File: config.mk
export PLATFORM = ihp-sg13g2
export DESIGN_NAME = cdb_result_queue
export DESIGN_NICKNAME = d
export VERILOG_FILES = /design/src/rtl/cdb_result_queue.sv
export SDC_FILE = /design/constraint.sdc
export NUM_CORES = 1
export LEC_CHECK = 0
export ABC_CLOCK_PERIOD_IN_PS = 3100
export BUFFER_PORTS_ARGS = -buffer_cell sg13g2_buf_2
export CORE_MARGIN = 20
export CORE_UTILIZATION = 61
export CTS_CLUSTER_SIZE = 7
export DETAILED_ROUTE_END_ITERATION = 8
export PLACE_DENSITY = 0.9
export SETUP_SLACK_MARGIN = 0.3
export SYNTH_ARGS = -nofsm -noshare
export SYNTH_HDL_FRONTEND = slang
export SYNTH_SLANG_ARGS = --single-unit
File: constraint.sdc
create_clock -name clock -period 3.1 [get_ports clock]
set_clock_uncertainty 0.1 [all_clocks]
set_input_delay 0.62 -clock clock [delete_from_list [all_inputs] [get_ports clock]]
set_output_delay 0.62 -clock clock [all_outputs]
set_load 0.02 [all_outputs]
File: src/rtl/cdb_result_queue.sv
// cdb_result_queue
// Small in-order result FIFO between the FU result selector and the CDB.
// Accepts at most one selected FU result per cycle and acks that FU slot.
// It drains at most one entry per cycle while the CDB consumer is ready.
// A squash empties the queue at the next edge.
// CDB outputs come from the head entry with no same-cycle bypass.
// An accepted result is therefore visible on the CDB one cycle later at the earliest.

module cdb_result_queue #(
    parameter int DEPTH    = 4,
    parameter int FU_SIZE  = 20,
    parameter int FU_NUM_W = 6,
    parameter int TAG_W    = 6,
    parameter int VAL_W    = 32
) (
    input  logic                clock,
    input  logic                reset,
    input  logic                squash,
    input  logic                in_valid,
    input  logic [FU_NUM_W-1:0] in_fu_num,
    input  logic [3:0]          in_cat,
    input  logic [TAG_W-1:0]    in_tag,
    input  logic [VAL_W-1:0]    in_value,
    output logic [FU_SIZE-1:0]  fu_ack,
    output logic                full,
    input  logic                cdb_ready,
    output logic                cdb_valid,
    output logic [TAG_W-1:0]    cdb_tag,
    output logic [VAL_W-1:0]    cdb_value,
    output logic                cdb_is_branch
);

    localparam int PTR_W = (DEPTH > 1) ? $clog2(DEPTH) : 1;
    localparam int CNT_W = PTR_W + 1;

    localparam logic [CNT_W-1:0]    DEPTH_C  = CNT_W'(DEPTH);
    localparam logic [FU_NUM_W-1:0] FU_LIMIT = FU_NUM_W'(FU_SIZE);

    // Pointer and occupancy state
    logic [PTR_W-1:0] head_q, head_d;
    logic [PTR_W-1:0] tail_q, tail_d;
    logic [CNT_W-1:0] count_q, count_d;

    // Entry storage.  It is never cleared, because validity is tracked by count_q alone.
    logic [TAG_W-1:0] tag_mem_q [DEPTH];
    logic [VAL_W-1:0] val_mem_q [DEPTH];
    logic             br_mem_q  [DEPTH];

    logic fu_num_ok_s;
    logic push_s;
    logic pop_s;

    // Only the branch bit of the category travels with the result.
    logic unused_cat_s;
    assign unused_cat_s = ^in_cat[2:0];

    // Status flags and head-entry view driven straight from registered state
    always_comb begin
        cdb_valid     = (count_q != {CNT_W{1'b0}});
        full          = (count_q == DEPTH_C);
        cdb_tag       = tag_mem_q[head_q];
        cdb_value     = val_mem_q[head_q];
        cdb_is_branch = br_mem_q[head_q];
    end

    // Handshake decode.  Squash dominates everything.
    // Push is also masked while reset is held, so no ack leaks out during reset.
    // A full queue accepts a push only when the head leaves in the same cycle.
    always_comb begin
        fu_num_ok_s = (in_fu_num < FU_LIMIT);
        pop_s       = cdb_valid && cdb_ready && !squash;
        push_s      = !reset && in_valid && !squash && fu_num_ok_s && (!full || pop_s);
    end

    // One-hot acknowledge of the accepted FU slot
    always_comb begin
        fu_ack = {FU_SIZE{1'b0}};
        for (int i = 0; i < FU_SIZE; i++) begin
            fu_ack[i] = push_s && (in_fu_num == FU_NUM_W'(i));
        end
    end

    // Next-state computation for pointers and occupancy
    always_comb begin
        head_d  = head_q;
        tail_d  = tail_q;
        count_d = count_q;
        if (squash) begin
            head_d  = {PTR_W{1'b0}};
            tail_d  = {PTR_W{1'b0}};
            count_d = {CNT_W{1'b0}};
        end else begin
            if (push_s) begin
                tail_d = tail_q + PTR_W'(1);
            end else begin
                tail_d = tail_q;
            end
            if (pop_s) begin
                head_d = head_q + PTR_W'(1);
            end else begin
                head_d = head_q;
            end
            case ({push_s, pop_s})
                2'b10:   count_d = count_q + CNT_W'(1);
                2'b01:   count_d = count_q - CNT_W'(1);
                default: count_d = count_q;
            endcase
        end
    end

    // Pointer and occupancy registers with asynchronous reset
    always_ff @(posedge clock or posedge reset) begin
        if (reset) begin
            head_q  <= {PTR_W{1'b0}};
            tail_q  <= {PTR_W{1'b0}};
            count_q <= {CNT_W{1'b0}};
        end else begin
            head_q  <= head_d;
            tail_q  <= tail_d;
            count_q <= count_d;
        end
    end

    // Write the accepted result into the tail slot
    always_ff @(posedge clock) begin
        if (push_s) begin
            tag_mem_q[tail_q] <= in_tag;
            val_mem_q[tail_q] <= in_value;
            br_mem_q[tail_q]  <= in_cat[3];
        end
    end

endmodule

File: ihp-sg13g2_excerpts/config.mk
# From ihp-sg13g2/config.mk (excerpt)
# The design's config.mk overrides what is set with ?=.
export DONT_USE_CELLS += \
sg13g2_lgcp_1 \
sg13g2_sighold \
sg13g2_slgcp_1 \
sg13g2_dfrbp_2
export MIN_ROUTING_LAYER    ?= Metal2
export MAX_ROUTING_LAYER    ?= Metal5
File: ihp-sg13g2_excerpts/tech.lef
# From ihp-sg13g2/lef/sg13g2_tech.lef (excerpt)
LAYER Metal1
  TYPE ROUTING ;
  DIRECTION HORIZONTAL ;
  PITCH 0.42 ;
  WIDTH 0.16 ;
END Metal1
LAYER Metal2
  TYPE ROUTING ;
  DIRECTION VERTICAL ;
  PITCH 0.48 ;
  WIDTH 0.20 ;
END Metal2
LAYER Metal3
  TYPE ROUTING ;
  DIRECTION HORIZONTAL ;
  PITCH 0.42 ;
  WIDTH 0.20 ;
END Metal3
LAYER Metal4
  TYPE ROUTING ;
  DIRECTION VERTICAL ;
  PITCH 0.48 ;
  WIDTH 0.20 ;
END Metal4
LAYER Metal5
  TYPE ROUTING ;
  DIRECTION HORIZONTAL ;
  PITCH 0.42 ;
  WIDTH 0.20 ;
END Metal5
# From ihp-sg13g2/lef/sg13g2_stdcell.lef (excerpt)
SITE CoreSite
  CLASS CORE ;
  SIZE 0.48 BY 3.78 ;
END CoreSite
File: ihp-sg13g2_excerpts/setRC.tcl
# From ihp-sg13g2/setRC.tcl (excerpt)
# Resistance in kohm and capacitance in pF, per um of wire. Final timing uses extracted values instead.
set_layer_rc -layer Metal2 -resistance 2.53519E-03 -capacitance 1.69121E-04
set_layer_rc -layer Metal3 -resistance 1.54329E-03 -capacitance 1.82832E-04
set_layer_rc -layer Metal4 -resistance 6.31424E-04 -capacitance 1.66454E-04
set_layer_rc -layer Metal5 -resistance 6.84051E-04 -capacitance 8.57431E-05
set_wire_rc -signal -resistance 2.07259E-03 -capacitance 1.73072E-04
set_wire_rc -clock -resistance 2.48603E-03 -capacitance 1.44812E-04
File: ihp-sg13g2_excerpts/cells.lib
/* Parts of the Liberty data used for synthesis and timing (excerpt, values as in the source).
   Cells: for some kinds of gate, the type with the most total area after synthesis of the first
   run. Some cells of the worst setup path after synthesis of the first run are included. Some of
   that path's arcs have their delay table, with only the index points near the path's slews and
   loads. Everything else is left out. */
/* ihp-sg13g2/lib/sg13g2_stdcell_typ_1p20V_25C.lib */
library (sg13g2_stdcell_typ_1p20V_25C) {
  delay_model : table_lookup;
  capacitive_load_unit (1,pf);
  leakage_power_unit : "1pW";
  time_unit : "1ns";
  voltage_unit : "1V";
  input_threshold_pct_fall : 50;
  input_threshold_pct_rise : 50;
  nom_temperature : 25;
  nom_voltage : 1.2;
  output_threshold_pct_fall : 50;
  output_threshold_pct_rise : 50;
  slew_lower_threshold_pct_fall : 20;
  slew_lower_threshold_pct_rise : 20;
  slew_upper_threshold_pct_fall : 80;
  slew_upper_threshold_pct_rise : 80;
  operating_conditions (sg13g2_stdcell_typ_1p20V_25C) {
    process : 1;
    temperature : 25;
    voltage : 1.2;
  }
  lu_table_template (TIMING_DELAY_7x7ds1) {
    variable_1 : input_net_transition;
    variable_2 : total_output_net_capacitance;
  }
  cell (sg13g2_buf_1) {
    area : 7.2576;
    pin (X) {
      direction : "output";
      function : "A";
      timing () {
        related_pin : "A";
        timing_sense : positive_unate;
        timing_type : combinational;
        cell_rise (TIMING_DELAY_7x7ds1) {
          index_1 ("0.0186, 0.0966");
          index_2 ("0.001, 0.0234");
          values ( \
            "0.0497009, 0.115315", \
            "0.0829743, 0.149228" \
          );
        }
      }
    }
    pin (A) {
      direction : "input";
      capacitance : 0.00226339;
    }
  }
  cell (sg13g2_buf_2) {
    area : 9.072;
    pin (X) {
      direction : "output";
      function : "A";
      timing () {
        related_pin : "A";
        timing_sense : positive_unate;
        timing_type : combinational;
        cell_rise (TIMING_DELAY_7x7ds1) {
          index_1 ("0.0186, 0.0966, 0.174");
          index_2 ("0.001, 0.0468");
          values ( \
            "0.0560683, 0.126202", \
            "0.0935084, 0.164723", \
            "0.117733, 0.190429" \
          );
        }
      }
    }
    pin (A) {
      direction : "input";
      capacitance : 0.00261926;
    }
  }
  cell (sg13g2_buf_8) {
    area : 23.5872;
    cell_leakage_power : 692.69;
    pin (X) {
      direction : "output";
      function : "A";
    }
    pin (A) {
      direction : "input";
      capacitance : 0.00856578;
    }
  }
  cell (sg13g2_dfrbpq_1) {
    area : 48.9888;
    cell_leakage_power : 510.516;
    pin (Q) {
      direction : "output";
      function : "IQ";
    }
    pin (CLK) {
      direction : "input";
      capacitance : 0.00276968;
    }
    pin (D) {
      direction : "input";
      capacitance : 0.00141962;
    }
    pin (RESET_B) {
      direction : "input";
      capacitance : 0.00508666;
    }
    ff (IQ,IQN) {
      clear : "RESET_B'";
      clocked_on : "CLK";
      next_state : "D";
    }
  }
  cell (sg13g2_mux2_1) {
    area : 18.144;
    cell_leakage_power : 246.339;
    pin (X) {
      direction : "output";
      function : "(!S*A0)+(S*A1)";
    }
    pin (A0) {
      direction : "input";
      capacitance : 0.00278055;
    }
    pin (A1) {
      direction : "input";
      capacitance : 0.00288461;
    }
    pin (S) {
      direction : "input";
      capacitance : 0.00505031;
    }
  }
  cell (sg13g2_nand2_1) {
    area : 7.2576;
    pin (Y) {
      direction : "output";
      function : "!(A*B)";
      timing () {
        related_pin : "B";
        timing_sense : negative_unate;
        timing_type : combinational;
        cell_fall (TIMING_DELAY_7x7ds1) {
          index_1 ("0.0186, 0.0966");
          index_2 ("0.001, 0.0234, 0.039, 0.0648");
          values ( \
            "0.0350609, 0.128175, 0.191859, 0.297118", \
            "0.0596944, 0.16506, 0.229528, 0.335047" \
          );
        }
      }
    }
    pin (A) {
      direction : "input";
      capacitance : 0.00288593;
    }
    pin (B) {
      direction : "input";
      capacitance : 0.00297812;
    }
  }
  cell (sg13g2_nor2_1) {
    area : 7.2576;
    cell_leakage_power : 82.9235;
    pin (Y) {
      direction : "output";
      function : "!(A+B)";
    }
    pin (A) {
      direction : "input";
      capacitance : 0.00304068;
    }
    pin (B) {
      direction : "input";
      capacitance : 0.00291906;
    }
  }
  cell (sg13g2_nor4_1) {
    area : 10.8864;
    pin (Y) {
      direction : "output";
      function : "!(A+B+C+D)";
      timing () {
        related_pin : "B";
        timing_sense : negative_unate;
        timing_type : combinational;
        cell_rise (TIMING_DELAY_7x7ds1) {
          index_1 ("0.0966, 0.174, 0.3294");
          index_2 ("0.001, 0.0234");
          values ( \
            "0.136035, 0.404107", \
            "0.152795, 0.425111", \
            "0.176436, 0.465207" \
          );
        }
      }
    }
    pin (A) {
      direction : "input";
      capacitance : 0.00298675;
    }
    pin (B) {
      direction : "input";
      capacitance : 0.003003;
    }
    pin (C) {
      direction : "input";
      capacitance : 0.00297233;
    }
    pin (D) {
      direction : "input";
      capacitance : 0.00283259;
    }
  }
  cell (sg13g2_or3_1) {
    area : 12.7008;
    pin (X) {
      direction : "output";
      function : "(A+B+C)";
      timing () {
        related_pin : "B";
        timing_sense : positive_unate;
        timing_type : combinational;
        cell_rise (TIMING_DELAY_7x7ds1) {
          index_1 ("0.0186, 0.0966");
          index_2 ("0.001, 0.0234, 0.039");
          values ( \
            "0.0619402, 0.128653, 0.172164", \
            "0.100845, 0.168181, 0.211721" \
          );
        }
      }
    }
    pin (A) {
      direction : "input";
      capacitance : 0.00259423;
    }
    pin (B) {
      direction : "input";
      capacitance : 0.00252763;
    }
    pin (C) {
      direction : "input";
      capacitance : 0.00240308;
    }
  }
}
The excerpt's cells in the synthesized netlist of the first run
{"cell_type": "dfrbpq_1", "n": 163, "area_um2": 7985.2}
{"cell_type": "mux2_1", "n": 157, "area_um2": 2848.6}
{"cell_type": "buf_8", "n": 8, "area_um2": 188.7}
{"cell_type": "nor2_1", "n": 16, "area_um2": 116.1}
{"cell_type": "buf_2", "n": 12, "area_um2": 108.9}
{"cell_type": "buf_1", "n": 14, "area_um2": 101.6}
{"cell_type": "nor4_1", "n": 9, "area_um2": 98.0}
{"cell_type": "or3_1", "n": 3, "area_um2": 38.1}
{"cell_type": "nand2_1", "n": 4, "area_um2": 29.0}
{"cell_type": "other types (19)", "n": 98, "area_um2": 2090.2}
{"cell_type": "total", "n": 484, "area_um2": 13604.4}

Worst setup path after synthesis of the first run, arc by arc
OpenSTA, ideal clock, no wires.
{"block": "synth_launch", "path_kind": "input to output", "input_arrival_ns": 0.6200}
{"cell_type": "buf_1", "arc": "A->X", "edges": "rise->rise", "input_slew_ns": 0.0000, "fanout": 7, "load_cap_pF": 0.0198, "arc_delay_ns": 0.0968, "out_arrival_ns": 0.7168}
{"cell_type": "or3_1", "arc": "B->X", "edges": "rise->rise", "input_slew_ns": 0.0893, "fanout": 1, "load_cap_pF": 0.0027, "arc_delay_ns": 0.1022, "out_arrival_ns": 0.8190}
{"cell_type": "buf_2", "arc": "A->X", "edges": "rise->rise", "input_slew_ns": 0.0262, "fanout": 10, "load_cap_pF": 0.0309, "arc_delay_ns": 0.1056, "out_arrival_ns": 0.9246}
{"cell_type": "nand2_1", "arc": "B->Y", "edges": "rise->fall", "input_slew_ns": 0.0733, "fanout": 8, "load_cap_pF": 0.0239, "arc_delay_ns": 0.1560, "out_arrival_ns": 1.0806}
{"cell_type": "nor4_1", "arc": "B->Y", "edges": "fall->rise", "input_slew_ns": 0.1453, "fanout": 1, "load_cap_pF": 0.0200, "arc_delay_ns": 0.3762, "out_arrival_ns": 1.4568}
{"block": "synth_capture", "t_arrival_ns": 1.4568, "required_ns": 2.3800, "slack_ns": 0.9232}

==> metrics.txt, run 1 <==
Initial Util=63.7%; core area=0.0214 mm²; clock power share=between 30% and 40%; iteration count of the initial detailed-routing pass=4; Largest stage delay, worst path=0.36 ns; Gate Count Post-Synth=between 400 and 500; worst hold path class=reg2reg; Distinct cells, synth=28; Die H=189 µm; Overflow after GRT=0; CP Data Arrival Time=1.73 ns; Max FO, Critical Path=8; WL final=25700 µm; Cells after DPL=around 750; Psw=~0.96 mW; Internal=4.80 mW; GR Util All Layers=9.69%; cts repair resizes=0; crit-path most repeated cell=buf_2; top-count cell post-synth=dfrbpq_1; failing checks=fanout limit; total CTS buffers=49; vias=4815; Max Slew Vio Count=0; Residual DRC=0; H-tree depth=5; Total Power=5.75 mW; vias in the first global route=between 5000 and 6000; WP data required=2.38 ns; vias per cell=5.98; Chip Width=189 µm; status=finished with violations; prevailing post-synth register cell=dfrbpq_1; top cell type's share of synthesized area=about three fifths; post-synthesis sequential area ratio=58.7%; critical path's slowest cell=dfrbpq_1; CTS Root Buffer Type=buf_8; final hold vios=0; Hold-fix buffers, CTS=0; Leak=416 nW; Reg power frac=53.5%; Wirelength per Cell=32.0 µm; crit path cell chain=buf_2 > buf_2 > mux4_1 > buf_2; max cap viols=0; Skew-Pair Late Insertion Delay=0.37 ns; Layout area overhead=25.8%; Nets=857; Setup crit start kind=flip-flop; antenna violations before repair=0; ANT nets after route=0; Final setup viols=0; Sw Share=approximately 17%; clock buffer depth=3; clock slew at reported path FFs=~0.030 ns; Final HPWL DP=around 18000 µm; Max IR drop VDD=0.00309 V; ratio of cells with drive above 1 in the final layout=~22%; synth warn=1; clock tree sinks=163; PD cells=336 mW/mm²; Fin Setup TNS=0 ns; CTS tree=done; setup repair after global routing missed its margin=no; Synth Area per Inst=28.1 µm²; crit path time final=2.45 ns; post-synthesis register bit count=163; ant diodes=0; Mapped Area=0.0136 mm²; # rows=38; Slew @ Worst Pin=about 0.7 ns; I/O pins=114; GPL Wtd Cong=~0.6; max-fanout violation count=1; Synth top cells by count=163 x dfrbpq_1, 157 x mux2_1, 39 x mux4_1; Logic pwr share=7.6%; area leader, netlist=dfrbpq_1; CP Capture Type=output pin; Tap Cells=0; f_max=409 MHz; fin crit share=78.9%; largest net degree at the start of global routing=17; critical path class=reg2out; Die ar.=~0.036 mm²; Post-CTS Setup Inserts=0; Rel. slew slack=72.2%; Initial DRC Count=between 200 and 300; largest cells by area after synthesis=dfrbpq_1 59%, mux2_1 21%, mux4_1 11%; first-pass GRT wire length=39500 µm; fin cells=805; Hold Slack=0.216 ns; I/O Buffers=110
[layout make-up]
class                   instances  area [µm²]
fillers                       663        4250
clock buffers                  49        1500
clock inverters                 3        16.3
inverters                       8        43.5
multi-input cells             274        5110
flip-flops and latches        163        7990
repair buffers                152        1330
tie cells                     156        1130
[cell families after synthesis]
| kind of cell | count (synthesis) | synth area share, % |
|---|---|---|
| buffers and inverters | 46 | 3.68 |
| xor gates and xnor gates | 2 | 0.213 |
| AOI/OAI and AO/OA | 12 | 0.920 |
| and+or+nand+nor | 64 | 4.57 |
| muxes | 196 | 31.9 |
| DFF | 163 | 58.7 |
| other | 1 | 0.0533 |
[through the flow]
step / area (µm²) / setup slack, ns / utilization (%)
floorplan: 14700 / 0.923 / -
global placement: 15600 / 0.673 / 73.0
detailed placement: 15600 / 0.585 / 73.0
CTS: 17100 / 0.640 / 80.1
global route: 17100 / 0.568 / 80.1
finish: 17100 / 0.654 / 80.1
[final timing paths]
| kind | start | to | slack, ns | cells past startpoint |
|---|---|---|---|---|
| worst max-delay path | head_q[0] | cdb_tag[4] | 0.65 | 4 |
| worst min-delay path | val_mem_q[3][2] | val_mem_q[3][2] | 0.22 | 1 |
| worst max register to register | count_q[0] | val_mem_q[3][25] | 0.99 | 6 |
| worst min register to register | val_mem_q[3][2] | val_mem_q[3][2] | 0.22 | 1 |
| max in group asynchronous | reset | head_q[1] | 2.35 | 2 |
| min in group asynchronous | reset | count_q[0] | 0.52 | 2 |
[power by group through the flow]
stage / logic [mW] / clock network (mW) / registers (mW)
final: 0.437 / 2.24 / 3.08
after global routing: 0.473 / 2.33 / 3.09
after CTS: 0.440 / 2.24 / 3.08
after detailed placement: 0.431 / 0 / 3.10
after global placement: 0.423 / 0 / 3.09
after floorplan: 0.284 / 0 / 3.08
[placed cells by master, fill, tap and decap left out, drive strengths merged]
| master | count |
|---|---|
| buf | 201 |
| dfrbpq | 163 |
| mux2 | 157 |
| tiehi | 156 |
| mux4 | 39 |
| nor2 | 17 |
| inv | 11 |
| nor4 | 11 |
| nand3 | 9 |
| a21oi | 5 |
| nor3 | 5 |
| nand4 | 5 |
| nor2b | 4 |
| nand2 | 4 |
| o21ai | 3 |
| or3 | 3 |
| a21o | 3 |
| and4 | 2 |
| nand2b | 2 |
| xor2 | 2 |
| and3 | 1 |
| a221oi | 1 |
| and2 | 1 |
[sequential cells by signal (all words and copies together) (netlist names)]
| name | count |
|---|---|
| val_mem_q | 128 |
| count_q | 3 |
| tag_mem_q | 24 |
| head_q | 2 |
| tail_q | 2 |
| br_mem_q | 4 |
[metal layers]
layer / GRT usage, % / wire (µm)
Metal2: 26.2 / 15000
Metal3: 14.0 / 10400
Metal4: 0.0124 / 332
Metal5: 0 / 0
[worst max-delay path: cells and delay by family, from the launching register on]
family,cells,cell delay [ns]
mux,1,0.30
buf+inv,3,0.69
flops,1,0.36
(Power assumes the default switching activity.)
==> inputs of run 2 (changes only) <==
Settings changed: ABC_CLOCK_PERIOD_IN_PS 3100 to 2000, CORE_UTILIZATION 61 to 51, PLACE_DENSITY 0.9 to 0.8.
Clock period 3.1 ns to 2 ns, I/O delays scaled along.
==> metrics.txt, run 2 (synthesis gave the netlist of run 1 again) <==
Hold-fix buffers, CTS=0 (unchanged); Max IR drop VDD=0.0123 V (+300%); first-pass GRT wire length=39500 µm (unchanged); crit-path most repeated cell=buf_2; iteration count of the initial detailed-routing pass=4 (unchanged); Metal2 usage=21.6% (-4.6 points); Initial DRC Count=254 (-13%); Tap Cells=0 (unchanged); Die ar.=0.0413 mm² (+15%); GPL Wtd Cong=0.599 (+0.66%); WL final=25900 µm (+0.60%); core area=0.0258 mm² (+21%); I/O pins=114 (unchanged); gr busiest metal=Metal2; placed cell area=0.0157 mm² (+0.72%); final hold vios=0 (unchanged); GR Util All Layers=8.29% (-1.4 points); Max FO, Critical Path=4 (-4); max cap viols=0 (unchanged); CTS Root Buffer Type=buf_8; antenna violations before repair=0 (unchanged); crit path time final=~1.8 ns; commonest cells after routing, fill and taps aside=159 x dfrbpq_1, 157 x mux2_1, 156 x tiehi, 117 x buf_2, 55 x buf_8; vias per cell=5.81 (-2.8%); ANT nets after route=0 (unchanged); ratio of cells with drive above 1 in the final layout=26.9% (+5.1 points); R2R Setup Slk=0.46 ns (-0.53 ns); most common cell after layout, fill and taps aside=dfrbpq_1; Skew-Pair Late Insertion Delay=0.37 ns (about the same); Fin Setup TNS=0 ns (unchanged); Worst path depth=6 (+2); H-tree depth=5 (unchanged); Worst Slack Setup Final=0.248 ns (-0.406 ns); post-layout util=69.4% (-11 points); delay-heaviest family, CP=simple AND/OR/NAND/NOR gates; Wirelength per Cell=30.8 µm (-3.7%); reg2reg path depth=7 (+1); Largest stage delay, worst path=0.19 ns (-0.17 ns); CP Data Arrival Time=1.25 ns (-0.48 ns); Placement Setup Slack=0.0955 ns (-0.489 ns); critical path's slowest cell=nor2_1; largest registers=val_mem_q: 128 flops, tag_mem_q: 24 flops, br_mem_q: 4 flops; Hold Startpoint=in_value[14]; Rel. slew slack=88.6% (+16 points); clock tree sinks=163 (unchanged); status=finished with violations; fin crit share=87.6%; total CTS buffers=49 (unchanged); Die H=203 µm (+7.4%); Hold Slack=0.144 ns (-0.0721 ns); f_max=571 MHz; Total Power=8.91 mW (+55%); CP Capture Type=output pin; post-route cell area=0.0179 mm² (+4.8%); Metal3 usage=12.4% (-1.6 points); WP buf/inv=3 (unchanged); Residual DRC=0 (unchanged); # rows=42 (+11%); Final HPWL DP=18400 µm (+0.48%); Slew @ Worst Pin=0.286 ns (-0.412 ns); Max Slew Vio Count=0 (unchanged); CTS tree=done; setup repair after global routing missed its margin=yes; R2R Path Start=count_q[0]; critical path class=in2out; fin cells=841 (+4.5%); vias in the first global route=5361 (+0.75%); PD cells=497 mW/mm² (+48%); clock slew at reported path FFs=0.03 ns (about the same); Top reg by flops=val_mem_q; crit path cell chain=buf_2 > nor2_1 > nand3_1 > buf_1 > nor4_2 > buf_2; reg-to-reg endpoint=tag_mem_q[2][3]; Overflow after GRT=0 (unchanged); Nets=893 (+4.2%); vias=4888 (+1.5%); ant diodes=0 (unchanged); worst hold path class=in2reg; I/O Buffers=110 (unchanged); Leak=645 nW (+55%); clock buffer depth=3 (unchanged); hold worst-path end=val_mem_q[3][14]; Final setup viols=0 (unchanged); Initial Util=52.7% (-11 points); largest net degree at the start of global routing=17 (unchanged); max-fanout violation count=1 (unchanged); GRT Metal4 Usage=0.202% (+0.19 points); Chip Width=203 µm (+7.4%); Setup crit start kind=primary input; failing checks=fanout limit; WP data required=1.50 ns (-0.88 ns); Layout area overhead=31.8%; max reg flops=128 (unchanged); Cells after DPL=761 (+1.1%); worst hold path depth=2 (+1)
run 2: metal layers:
layer / part of all wire [%] / wire length, µm / vias to the layer above
Metal1: - / - / 2525
Metal2: 56 / 14500 / 2264
Metal3: 41 / 10700 / 99
Metal4: 2.6 / 667 / 0
Metal5: 0 / 0 / -
run 2: power breakdown:
| part | switching (mW) | internal, mW |
|---|---|---|
| combinational | 0.323 | 0.378 |
| clock | 1.06 | 2.37 |
| sequential | 0.0735 | 4.70 |
| total | 1.46 | 7.45 |
run 2: how the worst max path moves through the flow:
stage,from,slack [ns],end
5_1_grt,in_fu_num[4],0.17,fu_ack[11]
3_5_place_dp,in_fu_num[3],0.1,fu_ack[6]
2_1_floorplan,cdb_ready,0.26,fu_ack[10]
6_report,in_fu_num[4],0.25,fu_ack[11]
4_1_cts,head_q[0],0.27,cdb_value[3]
3_3_place_gp,in_fu_num[3],0.17,fu_ack[6]
run 2: cell type report:
cell class                 instances  area, µm²
sequential                       163       7990
fill                            1059       7900
multi-input combinational        274       5270
timing repair buffer             188       1980
clock buffer                      49       1500
tie                              156       1130
inverter                           8       43.5
clock inverter                     3       16.3
run 2: repair_timing:
| item | in CTS | in global routing |
|---|---|---|
| setup buffers | 13 | 15 |
| pin swaps | 7 | 15 |
| gates resized for setup | 56 | 8 |
| endpoints found under the setup margin | 58 | 54 |
| endpoints found under the hold margin | 0 | 0 |
==> inputs of run 3 (changes only) <==
Settings changed: ABC_AREA set to 1, CORE_UTILIZATION 51 to 52, PLACE_DENSITY 0.8 to 0.81.
==> metrics.txt, run 3 <==
status=finished with violations; failing checks=fanout limit; ratio of cells with drive above 1 in the final layout=28.5% (+1.6 points); clock slew at reported path FFs=0.02 ns (about the same); ant diodes=0 (unchanged); Final HPWL DP=20300 µm (+10%); R2R Path Start=count_q[0]; Top reg by flops=val_mem_q; f_max=544 MHz (-4.7%); WL final=32200 µm (+25%); crit-path most repeated cell=buf_1; Synth Area per Inst=16.4 µm² (-42%); area leader, netlist=dfrbpq_1; Chip Width=206 µm (+1.2%); Rel. slew slack=90.5% (+1.9 points); CTS tree=done; core area=0.0268 mm² (+3.9%); post-synthesis register bit count=163 (unchanged); post-synthesis sequential area ratio=55.9% (-2.8 points); Distinct cells, synth=24 (-14%); PD cells=489 mW/mm² (-1.6%); I/O pins=114 (unchanged); CP Capture Type=flip-flop; clock tree sinks=163 (unchanged); Wirelength per Cell=25.3 µm (-18%); Largest stage delay, worst path=0.14 ns (-0.05 ns); Overflow after GRT=0 (unchanged); CP Launch Point=squash; Layout area overhead=39.8%; top cell type's share of synthesized area=55.9% (-2.8 points); total CTS buffers=49 (unchanged); GPL Wtd Cong=0.543 (-9.2%); Max Slew Vio Count=0 (unchanged); H-tree depth=5 (unchanged); worst hold path class=in2reg; top-count cell post-synth=nand2_1; Final setup viols=0 (unchanged); first-pass GRT wire length=44100 µm (+12%); I/O Buffers=110 (unchanged); Synth top cells by count=171 x nand2_1, 163 x dfrbpq_1, 157 x a21oi_1; Leak=616 nW (-4.6%); CP Data Arrival Time=1.99 ns (+0.74 ns); Max FO, Critical Path=6 (+2); Gate Count Post-Synth=871 (+80%); crit path cell chain=buf_4 > inv_8 > nand2b_2 > nor2_2 > nand3_1 > inv_2 > buf_1 > buf_2 > buf_1 > buf_1 > buf_1 > buf_1 > buf_1 > buf_1 > buf_1 > buf_1 > buf_1 > buf_2 > nand3_1 > o21ai_1 > nor2_1 > nor2_1; GR Util All Layers=8.90% (+0.61 points); CTS Root Buffer Type=buf_8; Residual DRC=0 (unchanged); Skew-Pair Late Insertion Delay=0.38 ns (about the same); final hold vios=0 (unchanged); crit path time final=1.84 ns (+0.0865 ns); Die ar.=0.0423 mm² (+2.4%); Initial DRC Count=384 (+51%); critical path class=in2reg; placed cell area=0.0163 mm² (+4.0%); clock buffer depth=3 (unchanged); max cap viols=0 (unchanged); Setup crit start kind=primary input; vias per cell=5.78 (-0.54%); Slew @ Worst Pin=0.238 ns (-0.0472 ns); ANT nets after route=0 (unchanged); vias=7365 (+51%); prevailing post-synth register cell=dfrbpq_1; fin crit share=91.9% (+4.3 points); most common cell after layout, fill and taps aside=dfrbpq_1; antenna violations before repair=0 (unchanged); iteration count of the initial detailed-routing pass=4 (unchanged); critical path's slowest cell=nand3_1; Nets=1326 (+48%); largest registers=val_mem_q: 128 flops, tag_mem_q: 24 flops, br_mem_q: 4 flops; max-fanout violation count=1 (unchanged); Initial Util=53.2% (+0.54 points); largest net degree at the start of global routing=17 (unchanged); post-route cell area=0.0200 mm² (+11%); Hold Startpoint=squash; Fin Setup TNS=0 ns (unchanged); Tap Cells=0 (unchanged); vias in the first global route=6965 (+30%); # rows=43 (+2.4%); setup repair after global routing missed its margin=yes; commonest cells after routing, fill and taps aside=158 x dfrbpq_1, 156 x tiehi, 133 x nand2_1, 127 x buf_2, 104 x a21oi_1; synth warn=1 (unchanged); Die H=206 µm (+1.2%); WP data required=2.15 ns (+0.65 ns); max reg flops=128 (unchanged); Mapped Area=0.0143 mm² (+5.0%); Max IR drop VDD=0.00648 V (-47%); largest cells by area after synthesis=dfrbpq_1 56%, a21oi_1 10%, nand2_1 8.7%; fin cells=1274 (+51%); Cells after DPL=1178 (+55%)
## run 3: cell types whose count changed after synthesis, moves of 46 or more
cell,change
inv_1,+46
nor2_1,+75
a21oi_1,+152
o21ai_1,+79
nand2_1,+167
mux2_1,-157
## run 3: metrics by stage
step | power, mW | hold slack (ns) | utilization (%) | setup WS (ns)
2_1_floorplan | 5.44 | 0.167 | - | 0.318
5_1_grt | 10.0 | 0.0710 | 74.4 | 0.0704
4_1_cts | 9.41 | 0.132 | 68.7 | 0.257
3_3_place_gp | 5.83 | 0.178 | 60.9 | 0.149
6_report | 9.75 | 0.107 | 74.4 | 0.162
3_5_place_dp | 5.86 | 0.183 | 60.9 | 0.102
## run 3: routing by layer
metal   vias to the layer above  GRT usage [%]  wire, µm
Metal1                     3700              -         -
Metal2                     3421           22.9     17800
Metal3                      244           13.7     13100
Metal4                        0         0.0957      1320
Metal5                        -              0         0
## run 3: final cells by class
type,instances,area (µm²)
Tie cell,156,1130
Inverter,57,365
Clock inverter,3,16.3
Multi-Input combinational cell,586,5490
Timing Repair Buffer,260,3460
Sequential cell,163,7990
Clock buffer,49,1500
Fill cell,1062,6880
## run 3: path summary, 6_finish.rpt
check | slack [ns] | cells past startpoint | endpoint
worst max-delay path | 0.16 | 22 | count_q[1]
worst min-delay path | 0.11 | 2 | count_q[1]
worst max register to register | 0.20 | 20 | count_q[1]
worst min register to register | 0.19 | 2 | val_mem_q[1][25]
max in group asynchronous | 1.39 | 3 | head_q[0]
min in group asynchronous | 0.38 | 3 | count_q[2]
## run 3: timing repair
action | in CTS | in global routing
pin swaps | 14 | 47
setup buffers | 22 | 22
resized for setup | 77 | 178
endpoints found under the setup margin | 55 | 138
hold buffers | 0 | 0
cloned | 0 | 0
## run 3: kinds of logic (layout without fill, tap and decap cells)
family | count (synthesis) | after routing | share of synthesized area, %
buffers and inverters | 121 | 369 | 9.49
other | 1 | 156 | 0.0508
AND/OR/NAND/NOR | 308 | 308 | 16.4
AO/OA/AOI/OAI | 278 | 278 | 18.1
flip-flops | 163 | 163 | 55.9
## run 3: critical path, delay by kind of cell
kind	cells	cell delay, ns
buf+inv	15	0.98
simple gates	6	0.52
compound gates	1	0.07
## run 3: where the power goes
| part | internal (mW) | switching [mW] |
|---|---|---|
| combinational | 0.690 | 0.738 |
| sequential | 4.74 | 0.114 |
| clock | 2.38 | 1.09 |
